**src/rtl/ahb_rr_burst_arb.sv**
```systemverilog
// -----------------------------------------------------------------------------
// ahb_rr_burst_arb
//
// Output-stage arbiter for one shared AHB slave port of the L1 bus matrix.
// Four input ports compete for the slave using round-robin. Once a port starts
// a fixed-length burst (or INCR), or issues a locked sequence, it keeps the
// grant until that sequence ends. It drives the same addr_in_port / no_port
// select as the fixed-priority arbiter, so the output mux needs no changes.
//
// Optional build macro: AHB_ARB_QOS_EN
//   When defined, the qos_hi input exists. With qos_hi=1 and a request on
//   port 0, any re-arbitration grants port 0, and rr_ptr is left unchanged.
//   BURST and LOCKED grants are never pre-empted.
//
// Ports:
//   HCLK, HRESETn  clock, asynchronous active-low reset
//   req_port[3:0]  per-port request, bit i = input port i
//   HREADYM        slave-side transfer done; all state advances only when 1
//   HSELM, HTRANSM, HBURSTM, HMASTLOCKM
//                  control signals of the currently granted port
//   qos_hi         (AHB_ARB_QOS_EN only) port 0 high-priority request
//   addr_in_port   granted port index (holds its value while no_port=1)
//   no_port        1 = no port selected
//   arb_hold       1 = grant frozen (burst in progress or locked)
// -----------------------------------------------------------------------------
module ahb_rr_burst_arb #(
    parameter int NUM_PORTS = 4,
    parameter int PORT_W    = 2
) (
    input  logic                 HCLK,
    input  logic                 HRESETn,
    input  logic [NUM_PORTS-1:0] req_port,
    input  logic                 HREADYM,
    input  logic                 HSELM,
    input  logic [1:0]           HTRANSM,
    input  logic [2:0]           HBURSTM,
    input  logic                 HMASTLOCKM,
`ifdef AHB_ARB_QOS_EN
    input  logic                 qos_hi,
`endif
    output logic [PORT_W-1:0]    addr_in_port,
    output logic                 no_port,
    output logic                 arb_hold
);

    localparam logic [1:0] TR_IDLE   = 2'b00;
    localparam logic [1:0] TR_NONSEQ = 2'b10;
    localparam logic [1:0] TR_SEQ    = 2'b11;
    localparam logic [2:0] HB_SINGLE = 3'b000;
    localparam logic [2:0] HB_INCR   = 3'b001;

    typedef enum logic [1:0] {
        ST_IDLE   = 2'b00,
        ST_GRANT  = 2'b01,
        ST_BURST  = 2'b10,
        ST_LOCKED = 2'b11
    } state_t;

    state_t              state_q, state_d;
    logic [4:0]          beat_cnt_q, beat_cnt_d;
    logic [PORT_W-1:0]   rr_ptr_q, rr_ptr_d;
    logic [PORT_W-1:0]   addr_q, addr_d;
    logic                no_port_q, no_port_d;
    logic                arb_hold_q, arb_hold_d;
    logic                incr_q, incr_d;

    logic                accepted, nonseq_acc, seq_acc;
    logic                end_seen, last_beat, any_req, rearb;
    logic                rr_found, qos_win;
    logic [PORT_W-1:0]   rr_win, winner;

    // Beats remaining after the NONSEQ. SINGLE and INCR both load 0; INCR is
    // tracked separately by incr_q because its length is unbounded.
    function automatic logic [4:0] burst_last(input logic [2:0] hburst);
        case (hburst)
            3'b010, 3'b011: burst_last = 5'd3;
            3'b100, 3'b101: burst_last = 5'd7;
            3'b110, 3'b111: burst_last = 5'd15;
            default:        burst_last = 5'd0;
        endcase
    endfunction

    // A beat only counts when a port actually owns the slave.
    assign accepted   = HSELM & (HTRANSM != TR_IDLE) & ~no_port_q;
    assign nonseq_acc = accepted & (HTRANSM == TR_NONSEQ);
    assign seq_acc    = accepted & (HTRANSM == TR_SEQ);
    // IDLE or a fresh NONSEQ from the owner ends the current burst.
    assign end_seen   = (HTRANSM == TR_IDLE) | (HTRANSM == TR_NONSEQ);
    // Last beat of a fixed burst: this SEQ takes the count down to zero.
    assign last_beat  = seq_acc & (beat_cnt_q <= 5'd1);
    assign any_req    = |req_port;

    // Round-robin search starting just after the last winner.
    always_comb begin
        logic [PORT_W-1:0] cand;
        cand     = '0;
        rr_win   = rr_ptr_q;
        rr_found = 1'b0;
        for (int i = 1; i <= NUM_PORTS; i++) begin
            cand = rr_ptr_q + PORT_W'(i);
            if (!rr_found && req_port[cand]) begin
                rr_found = 1'b1;
                rr_win   = cand;
            end
        end
    end

`ifdef AHB_ARB_QOS_EN
    assign qos_win = qos_hi & req_port[0];
`else
    assign qos_win = 1'b0;
`endif
    assign winner = qos_win ? '0 : rr_win;

    // State register
    always_ff @(posedge HCLK or negedge HRESETn) begin
        if (!HRESETn) begin
            state_q    <= ST_IDLE;
            beat_cnt_q <= '0;
            rr_ptr_q   <= PORT_W'(NUM_PORTS - 1);
            addr_q     <= '0;
            no_port_q  <= 1'b1;
            arb_hold_q <= 1'b0;
            incr_q     <= 1'b0;
        end else begin
            state_q    <= state_d;
            beat_cnt_q <= beat_cnt_d;
            rr_ptr_q   <= rr_ptr_d;
            addr_q     <= addr_d;
            no_port_q  <= no_port_d;
            arb_hold_q <= arb_hold_d;
            incr_q     <= incr_d;
        end
    end

    // Next-state logic
    always_comb begin
        state_d    = state_q;
        beat_cnt_d = beat_cnt_q;
        rr_ptr_d   = rr_ptr_q;
        addr_d     = addr_q;
        no_port_d  = no_port_q;
        arb_hold_d = arb_hold_q;
        incr_d     = incr_q;
        rearb      = 1'b0;

        if (HREADYM) begin
            if (nonseq_acc) begin
                beat_cnt_d = burst_last(HBURSTM);
                incr_d     = (HBURSTM == HB_INCR);
            end else if (seq_acc) begin
                beat_cnt_d = (beat_cnt_q == 5'd0) ? 5'd0 : beat_cnt_q - 5'd1;
            end else if (state_q == ST_BURST && HTRANSM == TR_IDLE) begin
                beat_cnt_d = '0;
            end

            // Leaving BURST/LOCKED falls straight into the GRANT rules below,
            // so the grant can move on the same cycle the hold ends.
            case (state_q)
                ST_IDLE, ST_GRANT: rearb = 1'b1;
                ST_BURST:          rearb = incr_q ? end_seen : (last_beat | end_seen);
                ST_LOCKED:         rearb = ~HMASTLOCKM;
                default:           rearb = 1'b1;
            endcase

            if (rearb) begin
                if (HMASTLOCKM && !no_port_q) begin
                    state_d = ST_LOCKED;
                end else if (nonseq_acc && HBURSTM != HB_SINGLE) begin
                    state_d  = ST_BURST;
                    rr_ptr_d = addr_q;
                end else if (any_req) begin
                    state_d   = ST_GRANT;
                    addr_d    = winner;
                    no_port_d = 1'b0;
                    if (!qos_win && (no_port_q || winner != addr_q || nonseq_acc))
                        rr_ptr_d = winner;
                end else if (HSELM && !no_port_q) begin
                    state_d = ST_GRANT;
                end else begin
                    state_d   = ST_IDLE;
                    no_port_d = 1'b1;
                end
            end

            arb_hold_d = (state_d == ST_BURST) || (state_d == ST_LOCKED);
        end
    end

    // Outputs come straight from registers.
    always_comb begin
        addr_in_port = addr_q;
        no_port      = no_port_q;
        arb_hold     = arb_hold_q;
    end

endmodule

```
**config.mk**
```make
export PLATFORM = ihp-sg13g2
export DESIGN_NAME = ahb_rr_burst_arb
export DESIGN_NICKNAME = d
export VERILOG_FILES = /design/src/rtl/ahb_rr_burst_arb.sv
export SDC_FILE = /design/constraint.sdc
export NUM_CORES = 1
export LEC_CHECK = 0
export ABC_AREA = 0
export ABC_CLOCK_PERIOD_IN_PS = 1500
export BUFFER_PORTS_ARGS = -buffer_cell sg13g2_buf_2
export CORE_MARGIN = 24
export CORE_UTILIZATION = 40
export CTS_BUF_LIST = sg13g2_buf_8
export CTS_CLUSTER_SIZE = 4
export DETAILED_ROUTE_END_ITERATION = 6
export SLEW_MARGIN = 5
export SYNTH_ARGS = -nofsm -noshare
export SYNTH_HDL_FRONTEND = slang
export SYNTH_SLANG_ARGS = --single-unit
```
**constraint.sdc**
```tcl
create_clock -name HCLK -period 1.5 [get_ports HCLK]
set_input_delay 0.075 -clock HCLK [delete_from_list [all_inputs] [get_ports HCLK]]
set_output_delay 0.075 -clock HCLK [all_outputs]
set_load 0.005 [all_outputs]
```
==> results of run 1 <==
## synthesized netlist by cell type, drive strengths merged
master / n
a22oi: 4
nor2b: 2
inv: 12
nand3: 2
buf: 1
nor4: 3
or2: 2
and3: 1
or3: 2
nand2: 9
xnor2: 1
a21oi: 10
nor3: 6
and2: 2
nor2: 14
nand2b: 2
nand4: 1
dfrbpq: 13
o21ai: 15
a221oi: 2
mux2: 8
## worst reg2reg max path: stages, from the launching register on
cell	delay [ps]
dfrbpq_1	230
nand3_1	170
nor3_2	250
nor2b_1	70
or3_1	140
a21oi_2	90
mux2_1	180
## power groups by stage
| stage | combinational [mW] | sequential, mW | clock, mW |
|---|---|---|---|
| after floorplan | 0.255 | 0.666 | 0 |
| after global placement | 0.343 | 0.681 | 0 |
| after detailed placement | 0.355 | 0.684 | 0 |
| after CTS | 0.354 | 0.682 | 0.234 |
| after global routing | 0.395 | 0.698 | 0.249 |
| final | 0.351 | 0.680 | 0.227 |
## sequential cells by signal, summed over array words and instances, names as in the netlist
signal        count
state_q           2
rr_ptr_q          2
no_port           1
beat_cnt_q        5
incr_q            1
addr_in_port      2
## area by class of cell
cell class / instances / area share
Sequential cell: 13 / 0.347
Multi-Input combinational cell: 86 / 0.488
Clock buffer: 3 / 0.0386
Inverter: 12 / 0.0356
Timing Repair Buffer: 18 / 0.0880
Clock inverter: 1 / 0.00297
## worst min path at each step
stage | cells after the start | endpoint | slack (ps)
floorplan | 0 | addr_in_port[0]$_DFFE_PN0P_ | 170
global route | 3 | beat_cnt_q[2]$_DFFE_PN0P_ | 180
global placement | 2 | beat_cnt_q[4]$_DFFE_PN0P_ | 290
CTS | 3 | beat_cnt_q[2]$_DFFE_PN0P_ | 160
detailed placement | 3 | beat_cnt_q[2]$_DFFE_PN0P_ | 300
finish | 3 | beat_cnt_q[2]$_DFFE_PN0P_ | 170
## cells in the final DEF (no fill, tap or decap)
cell type and instances:
a21oi_1 8, nand2_1 9, or3_1 2, nor3_1 5, nor2b_1 1, or2_1 2
dfrbpq_1 13, nand2b_2 1, nor2b_2 1, nand3_1 2, nor4_2 1, nand4_1 1
and2_1 2, and3_2 1, xnor2_1 1, o21ai_1 15, buf_1 1, buf_2 17
mux2_1 8, buf_8 3, a21oi_2 2, inv_1 13, nor4_1 2, a22oi_1 4
nor2_1 13, nor3_2 1, nand2b_1 1, nor2_2 1, a221oi_1 2
## logic make-up (layout without fill, tap and decap cells)
group,Yosys count,count (layout)
muxes,8,8
buffers and inverters,13,34
xor gates and xnor gates,1,1
DFF,13,13
and+or+nand+nor,46,46
AOI/OAI and AO/OA,31,31
## layer usage
layer | routed length [µm] | share of wire
Metal5 | 0 | 0
Metal3 | 1240 | 0.40
Metal2 | 1780 | 0.57
Metal4 | 87 | 0.028
==> run_results.csv, run 1 <==
group,metric,value,unit
run_status,status,"finished clean",
placement,post-place-ws,266,ps
pwr,power_switching,327,µW
final_layout,finish.instance_area,1830,µm²
pwr,finalPower,1.26,mW
cts,clk_path_buf_depth,2,
final_layout,final-seq-area,637,µm²
pwr,p_int,930,µW
floorplanning,num_rows,16,
yosys,synth_comb_area_leader,"simple AND/OR/NAND/NOR gates",
yosys,post-synth-top-area-cell,"dfrbpq_1",
hold_path,hold_path.startpoint,"HREADYM",
yosys,synth-seq-area-share,0.397,
detailed_routing,first_pass_iters,4,
cts,cts_tree,"done",
placement,place_congestion,0.477,
setup_path,critPathSlowestCell,"nor3_2",
floorplanning,start_util,0.422,
setup_path,path_cells,"nand3_1, nor3_2, nor2b_1, or3_1, a21oi_2, mux2_1",
setup_path,crit_fanout,7,
pwr,p_clk_frac,0.181,
detailed_routing,drtAntennaViolNets,0,
grt,metal4_usage,0,
placement,dp.cells,129,
yosys,yosysTopAreaCellShare,0.397,
floorplanning,core_region_area,3800,µm²
yosys,synth_xor_area_frac,0.00905,
floorplanning,nWellTaps,0,
grt,grt_pass1_vias,838,
setup_path,r2r_cells,6,
grt,grt_max_degree,9,
yosys,synthTopCellsByArea,"dfrbpq_1, mux2_1, o21ai_1",
grt,use_metal2,0.101,
grt,top_usage_layer,"Metal2",
detailed_routing,vias,813,
placement,place_area,1760,µm²
timing,tns,0,ps
yosys,synthSimpleGateAreaFrac,0.265,
timing,period_share,0.834,
yosys,yosys_register_bits,13,
setup_path,r2r_end,"rr_ptr_q[0]$_DFFE_PN1P_",
setup_path,crit_cells,6,
floorplanning,io_pins,18,
cts,cts_buffers,3,
timing,fin_hold_ws,172,ps
timing,setup_ws,250,ps
final_layout,finalNonFillerCells,133,
hold_path,hp-class,"in -> reg",
yosys,syn_avg_cell_area,14.3,µm²
setup_path,crit_end,"rr_ptr_q[0]$_DFFE_PN1P_",
floorplanning,die-area,12400,µm²
cts,cts_resized,0,
pwr,leakage,130,nW
setup_path,r2r_start,"no_port$_DFFE_PN1P_",
cts,cts.sinks,13,
setup_path,worstPathArrival,1260,ps
setup_path,cp-end-kind,"flip-flop",
pwr,p_per_area,686,nW/µm²
setup_path,path_buf_inv,0,
setup_path,crit_family,"simple AND/OR/NAND/NOR gates",
final_layout,nets,148,
grt,grt-ovfl-total,0,
yosys,syn_area,1600,µm²
yosys,syn-num-nets,126,
detailed_routing,wl,3110,µm
setup_path,crit_path_start,"no_port$_DFFE_PN1P_",
timing,drv_slew,0,
pwr,power_frac_comb,0.279,
final_layout,fill_cells,241,
timing,max_slew.worst_pin.slew,393,ps
cts,root_buffer,"buf_8",
timing,worst_clock_skew,1.58,ps
detailed_routing,wl_per_cell,23.4,µm
setup_path,cpPeakStageDelay,250,ps
grt,grt_use_total,0.0367,
floorplanning,die_width,111,µm
setup_path,crit_required,1510,ps
placement,port-buffer-count,17,
cts,clk_latency,130,ps
yosys,synth_cells,112,
timing,setup_viol,0,
setup_path,startpoint_type,"flip-flop",
timing,drv_fanout,0,
grt,use_metal3,0.0520,
cts,post_cts.repair.setup_buffers,0,
setup_path,worst-r2r-setup-slack,250,ps
timing,hold_violations,0,
detailed_routing,vias_per_cell,6.11,
detailed_routing,drc,0,
pwr,swShare,0.260,
final_layout,utilization,0.482,
timing,grt_setup_unrepaired,"no",
detailed_routing,first_iter_violations,75,
final_layout,multiInputGateArea,894,µm²
flow_run,cap_violations,0,
grt,antenna_found_initial,0,
grt,grt_first_pass_wirelength,5080,µm
setup_path,critPathKind,"reg -> reg",
pwr,sequentialPowerShare,0.541,
yosys,yosysWarnings,1,
yosys,synth-compound-area-share,0.193,
cts,ctsHoldBuffers,0,
final_layout,area_growth,14.4,%
placement,hpwlAfterDp,2570,µm
yosys,synth.area.mux_share,0.0905,
timing,fmax,800,MHz
final_layout,antenna_cells,0,
final_layout,layout-drive-gt1-share,0.211,
pwr,ir_worst_vdd,3.76,mV
timing,maxSlewHeadroom,0.843,
cts,htree_num_levels,1,
timing,min_period,1250,ps
cts,clkSlewWorstSetupHoldPaths,30,ps
floorplanning,die-height,111,µm
yosys,synth_cell_types,27,
Note: power is estimated with default switching activity, not from simulation.
==> run 2: changes to the inputs <==
ABC_CLOCK_PERIOD_IN_PS = 1200   (was 1500)
clock period = 1.2 ns   (was 1.5 ns; I/O delays follow)
==> run_results.csv, run 2 (synthesized netlist as in run 1, its figures left out) <==
group,metric,value,unit
setup_path,r2r_end,"addr_in_port[1]$_DFFE_PN0P_",
setup_path,cp-end-kind,"flip-flop",
floorplanning,nWellTaps,0,
setup_path,worst-r2r-setup-slack,60,ps
final_layout,largest_reg_flops,5,
final_layout,largest-register,"beat_cnt_q",
cts,root_buffer,"buf_8",
detailed_routing,vias_per_cell,6.06,
placement,port-buffer-count,17,
timing,period_share,0.954,
timing,setup_viol,0,
timing,maxSlewHeadroom,0.844,
flow_run,cap_violations,0,
final_layout,final-seq-area,644,µm²
cts,clk_latency,130,ps
floorplanning,core_region_area,3800,µm²
run_status,status,"finished clean",
final_layout,antenna_cells,0,
timing,min_period,1140,ps
placement,place_congestion,0.478,
final_layout,layout-drive-gt1-share,0.227,
setup_path,r2r_cells,6,
detailed_routing,drc,0,
floorplanning,num_rows,16,
setup_path,crit_required,1210,ps
setup_path,crit_fanout,5,
final_layout,layout_commonest_cell,"buf_2",
setup_path,critPathKind,"reg -> reg",
setup_path,startpoint_type,"flip-flop",
cts,cts_buffers,3,
cts,clk_path_buf_depth,2,
grt,grt_first_pass_wirelength,5150,µm
final_layout,multiInputGateArea,894,µm²
setup_path,worstPathArrival,1160,ps
detailed_routing,first_iter_violations,61,
grt,grt_use_total,0.0368,
grt,antenna_found_initial,0,
timing,hold_violations,0,
timing,tns,0,ps
timing,fmax,874,MHz
pwr,p_per_area,848,nW/µm²
detailed_routing,wl_per_cell,22.5,µm
cts,cts.sinks,13,
floorplanning,die-height,111,µm
timing,drv_fanout,0,
final_layout,fill_cells,229,
timing,drv_slew,0,
final_layout,final_cell_mix,"buf_2, o21ai_1, inv_1, nor2_1",
detailed_routing,drtAntennaViolNets,0,
final_layout,nets,156,
detailed_routing,first_pass_iters,4,
floorplanning,io_pins,18,
cts,htree_num_levels,1,
floorplanning,start_util,0.422,
floorplanning,die_width,111,µm
hold_path,hp-class,"in -> async",
cts,ctsHoldBuffers,0,
grt,grt_max_degree,9,
cts,clkSlewWorstSetupHoldPaths,30,ps
timing,worst_clock_skew,2.10,ps
cts,cts_tree,"done",
grt,grt_pass1_vias,833,
pwr,leakage,128,nW
setup_path,r2r_start,"no_port$_DFFE_PN1P_",
pwr,ir_worst_vdd,10.7,mV
floorplanning,die-area,12400,µm²
timing,fin_hold_ws,143,ps
detailed_routing,wl,3180,µm
placement,hpwlAfterDp,2560,µm
timing,max_slew.worst_pin.slew,392,ps
grt,grt-ovfl-total,0,
detailed_routing,vias,854,
final_layout,area_growth,18.4,%
-- run 2: worst max path at each step --
stage                                          from                          end  slack [ps]  cells after the start
after floorplan                 no_port$_DFFE_PN1P_  addr_in_port[1]$_DFFE_PN0P_         110                      6
after global placement    beat_cnt_q[1]$_DFFE_PN0P_  addr_in_port[1]$_DFFE_PN0P_          80                      6
after detailed placement    rr_ptr_q[1]$_DFFE_PN1P_      rr_ptr_q[1]$_DFFE_PN1P_          60                      5
after CTS                    state_q[0]$_DFFE_PN0P_  addr_in_port[1]$_DFFE_PN0P_          50                      6
after global routing            no_port$_DFFE_PN1P_  addr_in_port[1]$_DFFE_PN0P_         -20                      6
final                           no_port$_DFFE_PN1P_  addr_in_port[1]$_DFFE_PN0P_          60                      6
-- run 2: layer usage --
metal | up-vias | global-route usage | wire length (µm)
Metal5 | - | 0 | 0
Metal4 | 0 | 0 | 147
Metal3 | 38 | 0.0532 | 1280
Metal2 | 356 | 0.0999 | 1750
Metal1 | 460 | - | -
-- run 2: through the flow --
step                      cells  cell area, µm²  power [mW]   util  setup WS [ps]
after CTS                   137            1860        1.60  0.490           46.3
after detailed placement    133            1790        1.30  0.470           58.8
after global routing        141            1900        1.71  0.500          -18.2
after floorplan             112            1600        1.15      -            111
after global placement      133            1790        1.29  0.470           76.3
final                       141            1900        1.61  0.500           55.5
-- run 2: critical path: stages, from the launching register on --
cell      delay [ps]
dfrbpq_2         190
and3_2           170
nand4_1          110
nor2b_2          130
or3_1            180
nand2b_2         130
mux2_1           130
-- run 2: power by group --
part / switching, mW / internal (mW)
combinational: 0.224 / 0.235
sequential: 0.0912 / 0.764
clock: 0.110 / 0.187
-- run 2: cell type report --
class,count,share of cell area
multi-input cells,86,0.471
flip-flops and latches,13,0.339
repair buffers,26,0.116
clock buffers,3,0.0372
inverters,12,0.0344
clock inverters,1,0.00287
-- run 2: repair_timing --
action / in CTS / in global routing
resized for setup: 0 / 4
setup buffers: 0 / 4
setup endpoints to repair: 0 / 4
==> run 3: changes to the inputs <==
GPL_TIMING_DRIVEN = 0   (was unset)
TNS_END_PERCENT = 1   (was unset)
==> run_results.csv, run 3 (synthesized netlist as in run 1, its figures left out) <==
group,metric,value,unit
run_status,status,"finished clean",
timing,fmax,874,MHz
hold_path,hp-class,"in -> reg",
grt,grt-ovfl-total,0,
timing,hold_violations,0,
timing,drv_fanout,0,
setup_path,worst-r2r-setup-slack,60,ps
detailed_routing,first_pass_iters,5,
floorplanning,nWellTaps,0,
timing,drv_slew,0,
floorplanning,die-height,111,µm
final_layout,final_cell_mix,"buf_2, o21ai_1, inv_1, nor2_1",
final_layout,utilization,0.500,
floorplanning,io_pins,18,
setup_path,critPathKind,"reg -> reg",
final_layout,multiInputGateArea,894,µm²
cts,htree_num_levels,1,
detailed_routing,drc,0,
final_layout,largest-register,"beat_cnt_q",
floorplanning,core_region_area,3800,µm²
final_layout,finalNonFillerCells,141,
cts,clk_latency,130,ps
placement,dp.cells,131,
final_layout,final-seq-area,644,µm²
timing,maxSlewHeadroom,0.873,
timing,setup_ws,56.2,ps
detailed_routing,wl_per_cell,21.5,µm
pwr,ir_worst_vdd,7.53,mV
detailed_routing,wl,3030,µm
detailed_routing,vias,858,
floorplanning,die_width,111,µm
setup_path,crit_fanout,5,
final_layout,area_growth,18.4,%
cts,cts_buffers,3,
placement,port-buffer-count,17,
final_layout,fill_cells,239,
pwr,p_per_area,841,nW/µm²
timing,grt_setup_unrepaired,"yes",
flow_run,cap_violations,0,
timing,tns,0,ps
cts,cts_tree,"done",
grt,grt_first_pass_wirelength,4950,µm
floorplanning,num_rows,16,
grt,grt_max_degree,9,
detailed_routing,first_iter_violations,88,
cts,clkSlewWorstSetupHoldPaths,30,ps
setup_path,worstPathArrival,1150,ps
placement,post-place-ws,-21.7,ps
cts,ctsHoldBuffers,0,
detailed_routing,drtAntennaViolNets,0,
setup_path,crit_required,1210,ps
timing,period_share,0.953,
final_layout,layout-drive-gt1-share,0.227,
floorplanning,die-area,12400,µm²
placement,place_area,1770,µm²
final_layout,largest_reg_flops,5,
timing,min_period,1140,ps
final_layout,finish.instance_area,1900,µm²
grt,grt_pass1_vias,852,
cts,root_buffer,"buf_8",
timing,setup_viol,0,
floorplanning,start_util,0.422,
timing,max_slew.worst_pin.slew,318,ps
setup_path,startpoint_type,"flip-flop",
final_layout,nets,156,
grt,grt_use_total,0.0353,
placement,place_congestion,0.477,
detailed_routing,vias_per_cell,6.09,
cts,cts.sinks,13,
pwr,leakage,125,nW
final_layout,antenna_cells,0,
placement,hpwlAfterDp,2480,µm
grt,antenna_found_initial,0,
timing,worst_clock_skew,1.90,ps
cts,clk_path_buf_depth,2,
setup_path,cp-end-kind,"flip-flop",
final_layout,layout_commonest_cell,"buf_2",
==> run 3: cell counts in the layout (fill, tap and decap cells not counted) <==
No cell type changed its count.
==> run 3: worst max-delay path, stage by stage (launching register included) <==
cell and delay (ps):
dfrbpq_2 200, and3_2 160, nand4_1 110, nor2b_2 130
or3_1 170, nand2b_2 120, mux2_1 140
==> run 3: area by class of cell <==
type / instances / share of cell area
inverter: 12 / 0.0344
sequential: 13 / 0.339
timing repair buffer: 25 / 0.112
buffer: 1 / 0.00382
clock buffer: 3 / 0.0372
multi-input combinational: 86 / 0.471
clock inverter: 1 / 0.00287
==> run 3: repair_timing <==
item	CTS	global route
setup buffers	3	3
setup endpoints to repair	2	4
resized for setup	0	4
pin swaps	2	5
==> run 3: power breakdown <==
| group | switching, mW | total [mW] | internal [mW] |
|---|---|---|---|
| Sequential | 0.0904 | 0.855 | 0.764 |
| Combinational | 0.223 | 0.457 | 0.233 |
| Clock | 0.0994 | 0.286 | 0.187 |
==> run 3: metal layers <==
metal | global-route usage | routed length, µm | vias up
Metal1 | - | - | 461
Metal2 | 0.0945 | 1660 | 371
Metal4 | 0 | 107 | 0
Metal5 | 0 | 0 | -
Metal3 | 0.0520 | 1260 | 26
==> run 3: worst paths after layout <==
path	startpoint	end	depth (start not counted)
max	no_port$_DFFE_PN1P_	addr_in_port[1]$_DFFE_PN0P_	6
min	HREADYM	beat_cnt_q[2]$_DFFE_PN0P_	3
max reg2reg	no_port$_DFFE_PN1P_	addr_in_port[1]$_DFFE_PN0P_	6
min reg2reg	beat_cnt_q[4]$_DFFE_PN0P_	beat_cnt_q[4]$_DFFE_PN0P_	2
max in group asynchronous	HRESETn	rr_ptr_q[0]$_DFFE_PN1P_	2
min in group asynchronous	HRESETn	state_q[0]$_DFFE_PN0P_	2
==> run 3: stage by stage <==
step / hold slack (ps) / power (mW)
CTS: 150 / 1.60
floorplan: 157 / 1.15
global placement: 284 / 1.28
finish: 155 / 1.60
detailed placement: 288 / 1.29
global route: 178 / 1.69
